===== src/rtl/cla_add16_sequencer.sv =====
// Sequences a 16-bit add through an external 4-bit adder stage, one nibble at a time,
// rippling the carry through a register between nibbles.
module cla_add16_sequencer #(
  parameter int unsigned ADD_LAT = 2
) (
  input  logic        clk,
  input  logic        rst_n,
  input  logic        in_valid,
  output logic        in_ready,
  input  logic [15:0] op_a,
  input  logic [15:0] op_b,
  input  logic        cin,
  output logic [3:0]  add_a,
  output logic [3:0]  add_b,
  output logic        add_cin,
  input  logic [3:0]  add_s,
  input  logic        add_cout,
  output logic        out_valid,
  input  logic        out_ready,
  output logic [15:0] sum,
  output logic        cout
);

  localparam int unsigned CNT_W = (ADD_LAT < 2) ? 1 : $clog2(ADD_LAT + 1);

  typedef enum logic [1:0] {IDLE, ISSUE, WAIT, DONE} state_t;

  state_t           state_q, state_n;
  logic [1:0]       idx_q, idx_n;
  logic [CNT_W-1:0] cnt_q, cnt_n;
  logic             carry_q, carry_n;
  logic [15:0]      a_q, a_n;
  logic [15:0]      b_q, b_n;
  logic [15:0]      sum_n;
  logic             cout_n;
  logic [3:0]       add_a_n, add_b_n;
  logic             add_cin_n;

  // Next-state and next-output decode; outputs are registered from the next state.
  always_comb begin
    state_n = state_q;
    idx_n   = idx_q;
    cnt_n   = cnt_q;
    carry_n = carry_q;
    a_n     = a_q;
    b_n     = b_q;
    sum_n   = sum;
    cout_n  = cout;

    case (state_q)
      IDLE: begin
        if (in_valid && in_ready) begin
          a_n     = op_a;
          b_n     = op_b;
          carry_n = cin;
          idx_n   = 2'd0;
          sum_n   = 16'd0;
          state_n = ISSUE;
        end
      end
      ISSUE: begin
        cnt_n   = CNT_W'(ADD_LAT);
        state_n = WAIT;
      end
      WAIT: begin
        cnt_n = cnt_q - CNT_W'(1);
        // Adder result is only trusted on the last wait cycle of this nibble.
        if (cnt_q == CNT_W'(1)) begin
          sum_n[{idx_q, 2'b00} +: 4] = add_s;
          carry_n = add_cout;
          if (idx_q == 2'd3) begin
            cout_n  = add_cout;
            state_n = DONE;
          end else begin
            idx_n   = idx_q + 2'd1;
            state_n = ISSUE;
          end
        end
      end
      DONE: begin
        if (out_ready) state_n = IDLE;
      end
      default: state_n = IDLE;
    endcase

    add_a_n   = 4'd0;
    add_b_n   = 4'd0;
    add_cin_n = 1'b0;
    if (state_n == ISSUE) begin
      add_a_n   = 4'(a_n >> {idx_n, 2'b00});
      add_b_n   = 4'(b_n >> {idx_n, 2'b00});
      add_cin_n = carry_n;
    end
  end

  always_ff @(posedge clk or negedge rst_n) begin
    if (!rst_n) begin
      state_q   <= IDLE;
      idx_q     <= 2'd0;
      cnt_q     <= '0;
      carry_q   <= 1'b0;
      a_q       <= 16'd0;
      b_q       <= 16'd0;
      sum       <= 16'd0;
      cout      <= 1'b0;
      in_ready  <= 1'b1;
      out_valid <= 1'b0;
      add_a     <= 4'd0;
      add_b     <= 4'd0;
      add_cin   <= 1'b0;
    end else begin
      state_q   <= state_n;
      idx_q     <= idx_n;
      cnt_q     <= cnt_n;
      carry_q   <= carry_n;
      a_q       <= a_n;
      b_q       <= b_n;
      sum       <= sum_n;
      cout      <= cout_n;
      in_ready  <= (state_n == IDLE);
      out_valid <= (state_n == DONE);
      add_a     <= add_a_n;
      add_b     <= add_b_n;
      add_cin   <= add_cin_n;
    end
  end

endmodule


===== config.mk =====
export PLATFORM = asap7
export DESIGN_NAME = cla_add16_sequencer
export DESIGN_NICKNAME = d
export VERILOG_FILES = /design/src/rtl/cla_add16_sequencer.sv
export SDC_FILE = /design/constraint.sdc
export NUM_CORES = 1
export LEC_CHECK = 0
export BUFFER_PORTS_ARGS = -buffer_cell BUFx2_ASAP7_75t_R
export CAP_MARGIN = 10
export CORE_MARGIN = 0.5
export CORE_UTILIZATION = 52
export CORNER = TC
export CTS_CLUSTER_DIAMETER = 10
export DETAILED_ROUTE_END_ITERATION = 16
export PLACE_DENSITY_LB_ADDON = 0.1
export SETUP_SLACK_MARGIN = 10.0
export SYNTH_ARGS = -nofsm -noshare
export SYNTH_HDL_FRONTEND = slang
export SYNTH_SLANG_ARGS = --single-unit

===== constraint.sdc =====
# times in ps, capacitances in fF
create_clock -name clk -period 270 [get_ports clk]
set_input_delay 27 -clock clk [delete_from_list [all_inputs] [get_ports clk]]
set_output_delay 27 -clock clk [all_outputs]
set_load 3 [all_outputs]

After elaboration in Yosys (flattened, before gate mapping)
Cells that the tools add are included.
W data, S select, Z words.
{"block": "word_totals", "output_inout_bits": 28, "ff_bits": 67}
{"block": "op_classes", "shift": 4, "reduce_logical": 7, "addsub": 3, "muxes": 24, "eq_ne": 9}
{"op": "$mux W16", "count": 6}
{"op": "$pmux W16 S2", "count": 1}
{"op": "$shr A16 B4 Y4", "count": 2}
{"op": "$bwmux W16", "count": 1}
{"op": "$shift A4 B6 Y16 const A", "count": 1}
{"op": "$shiftx A4 B6 Y16", "count": 1}
{"op": "$mux W2", "count": 7}
{"op": "$eq A2 B2 Y1 const B", "count": 4}
{"op": "$mux W4", "count": 2}
{"op": "$pmux W2 S2", "count": 2}
{"op": "$pmux W2 S4", "count": 1}
{"op": "$eq A2 B1 Y1 const B", "count": 3}
{"op": "$neg A4 Y6", "count": 1}
{"op": "$reduce_and A3 Y1", "count": 2}
{"op": "$logic_not A2 Y1", "count": 2}
{"op": "$ne A2 B2 Y1 const B", "count": 2}
{"op": "$reduce_bool A2 Y1", "count": 2}
{"op": "$mux W1", "count": 3}
{"op": "$add A2 B1 Y2 const B", "count": 1}
{"op": "$pmux W1 S2", "count": 1}
{"op": "$sub A2 B1 Y2 const B", "count": 1}
{"op": "$logic_and A1 B1 Y1", "count": 1}

Logic depth before layout (Yosys ltp)
Gate-level depths: netlist of the first run.
{"block": "logic_depth", "word_depth": 6, "mapped_depth": 8, "mapped_depth_nobuf": 5}

Worst setup path after synthesis of the first run
Ideal clock, no wire load.
{"block": "synth_timing", "path_kind": "flip-flop to flip-flop", "start": "reg state_q[1]", "end": "reg add_a[0]", "n_path_buf": 2, "t_required_ps": 251.0, "slack_ps": 4.0, "arrival_time_ps": 247.0, "path_stages_with_launch": 8, "cell_sequence": "DFFASRHQNx1 > BUFx6f > AND2x4 > AND3x1 > OR3x1 > BUFx2 > AOI22x1 > OA31x2"}
{"block": "synth_via", "elab_chain_len": 4, "elab_cells_between_ends": 13, "classes_between": "eq/ne (4); shift (1); mux (7); reduce/logical (1)"}
{"item": "start, declared", "line": "28", "source": "state_t state_q, state_n;"}
{"item": "start signal, assigned", "line": "112", "source": "state_q <= state_n;"}
{"item": "$eq A2 B2 Y1, or another cell as far along", "line": "50", "source": "case (state_q)"}
{"item": "$pmux W2 S2, or another cell as far along", "line": "50"}
{"item": "$shr A16 B4 Y4 / $eq A2 B1 Y1 (equally long branches)", "line": "90, 89"}
{"item": "$mux W4 (*)", "line": "89", "source": "if (state_n == ISSUE) begin"}
{"item": "via add_a_n[0]", "line": "36", "source": "logic [3:0] add_a_n, add_b_n;"}
{"item": "end signal, assigned", "line": "122", "source": "add_a <= add_a_n;"}
{"item": "end, declared", "line": "13", "source": "output logic [3:0] add_a,"}
The timed path passes the listed nets; every way through them passes the cells marked *.
A chain may end at the register's enable or synchronous reset.

Worst setup path in the final report of the first run
{"block": "layout_timing", "start": "reg state_q[0]", "end": "reg add_a[0]"}
Same word-level chain as after synthesis.

==> reports/metrics.csv, run 1 <==
metric;value;unit
largest net degree at the start of global routing;55;
WP data required;315;ps
worst-margin pin slew;108;ps
area of the mapped netlist;53.6;um^2
DR WL M4;106;um
Synth area leader;DFFASRHQNx1;
Synth cell types;33;
global-route wire length before repair;1920;um
Startpoint Class;flip-flop;
ant diodes;0;
r2r worst-path depth;6;
R2R Setup Slk;-13;ps
Setup Total Neg Slack;-156;ps
drt via density;6.66;
H-tree depth;3;
sequential area share after synthesis;46.7;%
later-pin clock latency in the skew report;64;ps
CP Max Fanout;13;
status;finished with violations;
Die H;11.1;um
Synth top area share;46.7;%
Initial Utilization;53.1;%
Tmin final;283;ps
vias in the first global route;4137;
Hold Path Class;input port to async pin;
residual DRC count;0;
Post-Layout Cell Count;648;
IO buf count;69;
worst setup margin;-13.0;ps
yosys warns;1;
standby leakage power;0.0561;uW
synth cell count leaders;66 x DFFASRHQNx1, 62 x INVx1, 24 x OA21x2;
total wire length;1200;um
clock skew;6.50;ps
Period Utilization, post-route;105;%
failing checks;negative setup slack;
Overflow after GRT;0;
core area;101;um^2
Syn Area/Cell;0.150;um^2
ys flop type;DFFASRHQNx1;
Cells after DPL;594;
Layout area overhead;34.0;%
1st-pass router iterations;6;
row count;37;
M3 WL;670;um
chip width;11.1;um
Routed WL per cell;1.85;um
max cap viols;0;
I/O pin total;70;
uppermost layer routed;M5;
RSZ-0062 raised after global routing;yes;
cts bufs inserted;9;
Worst path max stage delay;86;ps
Detail Placement HPWL;883;um
hold slack;7.73;ps
max_slew headroom;66.3;%
power per cell area;21800;nW/um^2
dominant cells by area after synthesis;DFFASRHQNx1 47%, OA31x2 7.3%, INVx1 5.1%;
DR iter-0 viols;111;
Reg clk slew, reported paths;33;ps
worst path arrival time;328;ps
GP Congestion;0.578;
Max Root-Sink Buffers;2;
Setup crit end kind;flip-flop;
final-report max-slew violation count;0;
gr usage total;12.2;%
die area;124;um^2
#FFs+latches synth;66;
Final ANT Viol Nets;0;
count leader, synth;DFFASRHQNx1;
clk sinks;66;
layout cell share with drive strength beyond 1;43.6;%
CP Cell Sequence;NAND2x2, OR3x2, BUFx6f, AO221x1, AOI22x1, OA31x2;
M2 Routed Length;392;um
TritonCTS clock tree;done;
asr flop ratio synth;100;%
crit path kind;flip-flop to flip-flop;
Peak VDD IR;7.46;mV
setup violators final;20;
Pwr Total;1570;uW
final hold violations;0;
Synth Instances;358;
slowest CP cell;DFFASRHQNx1;
Clock Tree Root;BUFx2;
Nets;612;
vias post-DR;4316;
Achievable Freq;3530;MHz
-- state kept, by name, indices dropped and copies added, names as in the netlist --
name and count:
a_q 16, add_a 4, add_b 4, add_cin 1
b_q 16, cnt_q 2, cout 1, idx_q 2
in_ready 1, out_valid 1, state_q 2, sum 16
-- worst max-delay path, delay by kind of cell (launching register included) --
kind	cells	cell delay [ps]
AOI/OAI and AO/OA	3	82
buffers and inverters	1	28
DFF	1	86
and+or+nand+nor	2	65
-- placed cells by master (no fill, tap or decap), drive strengths merged --
cell type	count
BUF	175
DFFASRHQN	66
TIEHI	66
INV	63
OA21	24
AND3	22
AO21	22
AND4	19
OA31	18
OR4	16
NAND2	16
NOR2	13
AOI21	9
OA211	9
AO221	8
AOI22	8
AND2	7
AO32	4
OR3	3
AOI211	1
AO31	1
OR5	1
AND5	1
AO22	1
XNOR2	1
-- power by group --
part	leakage, uW	internal (uW)	switching (uW)	total [uW]
clock	0.00208	108	98.5	206
sequential	0.0111	427	55.5	483
combinational	0.0428	434	444	878
total	0.0561	969	598	1570
-- kinds of logic (layout without fill, tap and decap cells) --
family                    count (synthesis)  count (layout)  synth area share (%)
DFF                                      66              66                  46.7
and+or+nand+nor                          98              98                  17.5
buffers and inverters                    87             238                  9.72
AOI/OAI and AO/OA                       105             105                  25.7
xor gates and xnor gates                  1               1                 0.299
other                                     1              66                0.0817
-- final timing paths --
| path | start | end |
|---|---|---|
| worst max-delay path | state_q[0]$_DFF_PN0_ | add_a[0]$_DFF_PN0_ |
| worst min-delay path | rst_n | b_q[12]$_DFF_PN0_ |
| worst max register to register | state_q[0]$_DFF_PN0_ | add_a[0]$_DFF_PN0_ |
| worst min register to register | b_q[12]$_DFF_PN0_ | b_q[12]$_DFF_PN0_ |
| max in group asynchronous | rst_n | add_a[2]$_DFF_PN0_ |
| min in group clk | add_cout | cout$_DFFE_PN0P_ |
-- cell type report --
class                           count  area, um^2
Sequential cell                    66        25.0
Timing Repair Buffer              160        13.5
Inverter                           63        2.80
Clock buffer                       15        1.69
Tap cell                           74        2.16
Fill cell                         535        29.1
Tie cell                           66        2.89
Multi-Input combinational cell    204        23.8
-- layer usage --
layer / vias to the layer above / GRT usage [%]
M1: 1614 / -
M2: 2371 / 26.6
M3: 280 / 27.5
M4: 51 / 2.45
M5: 0 / 2.61
M6: 0 / 0
M7: - / 0
-- metrics by stage --
stage,area (um^2),utilization (%),worst slack [ps]
final,71.8,71.2,-13.0
after global routing,71.8,71.2,-20.0
after CTS,71.0,70.3,-12.7
after detailed placement,66.3,65.7,-15.1
after global placement,66.3,65.7,-11.7
after floorplan,56.6,-,4.91
-- timing repair --
action	4_1_cts	5_1_grt
gates resized for setup	20	3
setup buffers	7	3
pin swaps	14	7
endpoints found under the hold margin	31	7
endpoints found under the setup margin	28	27
hold buffers	23	7
Power figures use the tool's default switching activity.
==> inputs of run 2 (changes only) <==
--- a/config.mk
+++ b/config.mk
@@ -14,6 +14,7 @@
 export DETAILED_ROUTE_END_ITERATION = 16
 export PLACE_DENSITY_LB_ADDON = 0.1
 export SETUP_SLACK_MARGIN = 10.0
+export SKIP_LAST_GASP = 1
 export SYNTH_ARGS = -nofsm -noshare
 export SYNTH_HDL_FRONTEND = slang
 export SYNTH_SLANG_ARGS = --single-unit
==> run 2 against run 1 <==
Net effect:
- non-clock buffer count stayed put
- setup slack lost 0.53 ps
- routed wire length unchanged
- the run still ends with negative setup slack unresolved
- largest cell class unchanged
- sequential power about the same
- register-to-register slack is essentially flat
- die area is the same
- sequential share of layout area about the same
- global-route usage about the same
- power up 0.15%
- first-iteration DRC count fell by 7.2%
- clock skew down 0.12 ps
==> reports/metrics.csv, run 2 (synthesized netlist as in run 1, its figures left out) <==
metric;value;unit;change
DR iter-0 viols;103;;was 111
ant diodes;0;;unchanged
# fillers;535;;unchanged
Layout area overhead;34.1;%;was 34.0%
final hold violations;0;;unchanged
Detail Placement HPWL;883;um;unchanged
cts bufs inserted;9;;unchanged
total wire length;1200;um;unchanged
TritonCTS clock tree;done;;unchanged
Worst path max stage delay;86;ps;about the same
1st-pass router iterations;4;;was 6
drt via density;6.67;;was 6.66
residual DRC count;0;;unchanged
r2r endpoint;add_b[1]$_DFF_PN0_;;was add_a[0]$_DFF_PN0_
die area;124;um^2;unchanged
CP Max Fanout;8;;was 13
Max Root-Sink Buffers;2;;unchanged
setup violators final;20;;unchanged
Hold Path Class;input port to async pin;;unchanged
I/O pin total;70;;unchanged
Period Utilization, post-route;105;%;about the same
M2 Routed Length;397;um;was 392 um
core area;101;um^2;unchanged
Startpoint Class;flip-flop;;unchanged
Post-Layout Cell Count;648;;unchanged
Achievable Freq;3530;MHz;about the same
Tmin final;283;ps;about the same
gr usage total;12.2;%;about the same
Setup crit end kind;flip-flop;;unchanged
Initial Utilization;53.1;%;unchanged
M3 WL;668;um;was 670 um
Die H;11.1;um;unchanged
crit path kind;flip-flop to flip-flop;;unchanged
standby leakage power;0.0562;uW;was 0.0561 uW
Cells after DPL;594;;unchanged
Reg clk slew, reported paths;33;ps;about the same
clock skew;6.37;ps;was 6.50 ps
Nets;612;;unchanged
max_slew headroom;61.8;%;was 66.3%
power per cell area;21800;nW/um^2;about the same
Final ANT Viol Nets;0;;unchanged
Routed WL per cell;1.85;um;unchanged
GP Congestion;0.578;;unchanged
WP data required;315;ps;about the same
final-report max-slew violation count;0;;unchanged
IO buf count;69;;unchanged
vias in the first global route;4135;;was 4,137
Overflow after GRT;0;;unchanged
R2R Path Start;state_q[0]$_DFF_PN0_;;unchanged
layout cell share with drive strength beyond 1;43.6;%;unchanged
Peak VDD IR;7.47;mV;was 7.46 mV
slowest CP cell;DFFASRHQNx1;;unchanged
R2R Setup Slk;-13;ps;about the same
H-tree depth;3;;unchanged
status;finished with violations;;unchanged
clk sinks;66;;unchanged
CP Cell Sequence;INVx2, OR4x2, BUFx3, NAND2x1, AND2x4, OA31x2;;was NAND2x2, OR3x2, BUFx6f, AO221x1, AOI22x1, OA31x2
chip width;11.1;um;unchanged
max cap viols;0;;unchanged
Setup Total Neg Slack;-166;ps;was -156 ps
most frequent cells in the layout;109 x BUFx2, 66 x DFFASRHQNx1, 66 x TIEHIx1;;unchanged
worst path arrival time;328;ps;about the same
Largest regs;a_q (16), b_q (16), sum (16);;unchanged
r2r worst-path depth;6;;unchanged
global-route wire length before repair;1920;um;about the same
final instance area;71.9;um^2;was 71.8 um^2
worst-margin pin slew;122;ps;was 108 ps
vias post-DR;4321;;was 4,316
largest net degree at the start of global routing;55;;unchanged
Clock Tree Root;BUFx2;;unchanged
row count;37;;unchanged
later-pin clock latency in the skew report;64;ps;about the same
placed standard-cell area;66.3;um^2;unchanged
failing checks;negative setup slack;;unchanged
commonest non-fill, non-tap cell in the layout;BUFx2;;unchanged
DR WL M4;102;um;was 106 um
worst setup margin;-13.5;ps;was -13.0 ps
RSZ-0062 raised after global routing;yes;;unchanged
[run 2: changes by cell type in the layout (fill, tap and decap cells not counted)]
cell    previous run  this run
BUFx3             46        45
BUFx6f            12        13
[run 2: critical path, delay by kind of cell, from the launching register on]
| family | cells | cell delay (ps) |
|---|---|---|
| DFF | 1 | 86 |
| buffers and inverters | 2 | 44 |
| and+or+nand+nor | 3 | 101 |
| AOI/OAI and AO/OA | 1 | 30 |
[run 2: report_power, final]
group          switching (uW)  internal [uW]  total (uW)  leakage [uW]
Clock                    99.0            108         207       0.00208
Sequential               55.5            427         483        0.0111
Combinational             445            435         880        0.0430
Total                     600            970        1570        0.0562
[run 2: timing repair]
action / in CTS / in global routing
gates resized for setup: 20 / 4
hold endpoints to repair: 31 / 7
hold buffers: 23 / 7
gates cloned: 0 / 0
pin swaps: 12 / 5
setup endpoints to repair: 28 / 27
setup buffers: 7 / 3
[run 2: layer usage]
layer | vias up | global-route usage [%] | part of all wire, %
M7 | - | 0 | 0
M6 | 0 | 0 | 0
M5 | 0 | 2.61 | 2.5
M4 | 56 | 2.45 | 8.5
M3 | 282 | 27.5 | 56
M2 | 2369 | 26.6 | 33
M1 | 1614 | - | -
[run 2: cell type report]
| type | count | area, um^2 | share of cell area (%) |
|---|---|---|---|
| Multi-Input combinational cell | 204 | 23.8 | 33.1 |
| Timing Repair Buffer | 160 | 13.5 | 18.9 |
| Tap cell | 74 | 2.16 | 3.00 |
| Inverter | 63 | 2.80 | 3.90 |
| Sequential cell | 66 | 25.0 | 34.8 |
| Tie cell | 66 | 2.89 | 4.02 |
| Clock buffer | 15 | 1.69 | 2.35 |
[run 2: through the flow]
stage	hold slack [ps]	setup WS, ps	total power [uW]	util, %
floorplan	0.332	4.91	1130	-
global placement	34.7	-11.7	1300	65.7
detailed placement	34.4	-15.1	1310	65.7
CTS	0.554	-12.7	1560	70.3
global route	4.91	-20.1	1620	71.2
finish	5.33	-13.5	1570	71.2
[run 2: how the worst max path moves through the flow]
stage	from	to	slack, ps	depth (start not counted)
finish	state_q[0]$_DFF_PN0_	add_b[1]$_DFF_PN0_	-13	6
global route	state_q[0]$_DFF_PN0_	add_a[0]$_DFF_PN0_	-20	6
CTS	state_q[0]$_DFF_PN0_	add_a[0]$_DFF_PN0_	-13	6
detailed placement	state_q[0]$_DFF_PN0_	sum[11]$_DFFE_PN0P_	-15	7
global placement	state_q[0]$_DFF_PN0_	sum[11]$_DFFE_PN0P_	-12	7
floorplan	state_q[1]$_DFF_PN0_	add_a[0]$_DFF_PN0_	5	8
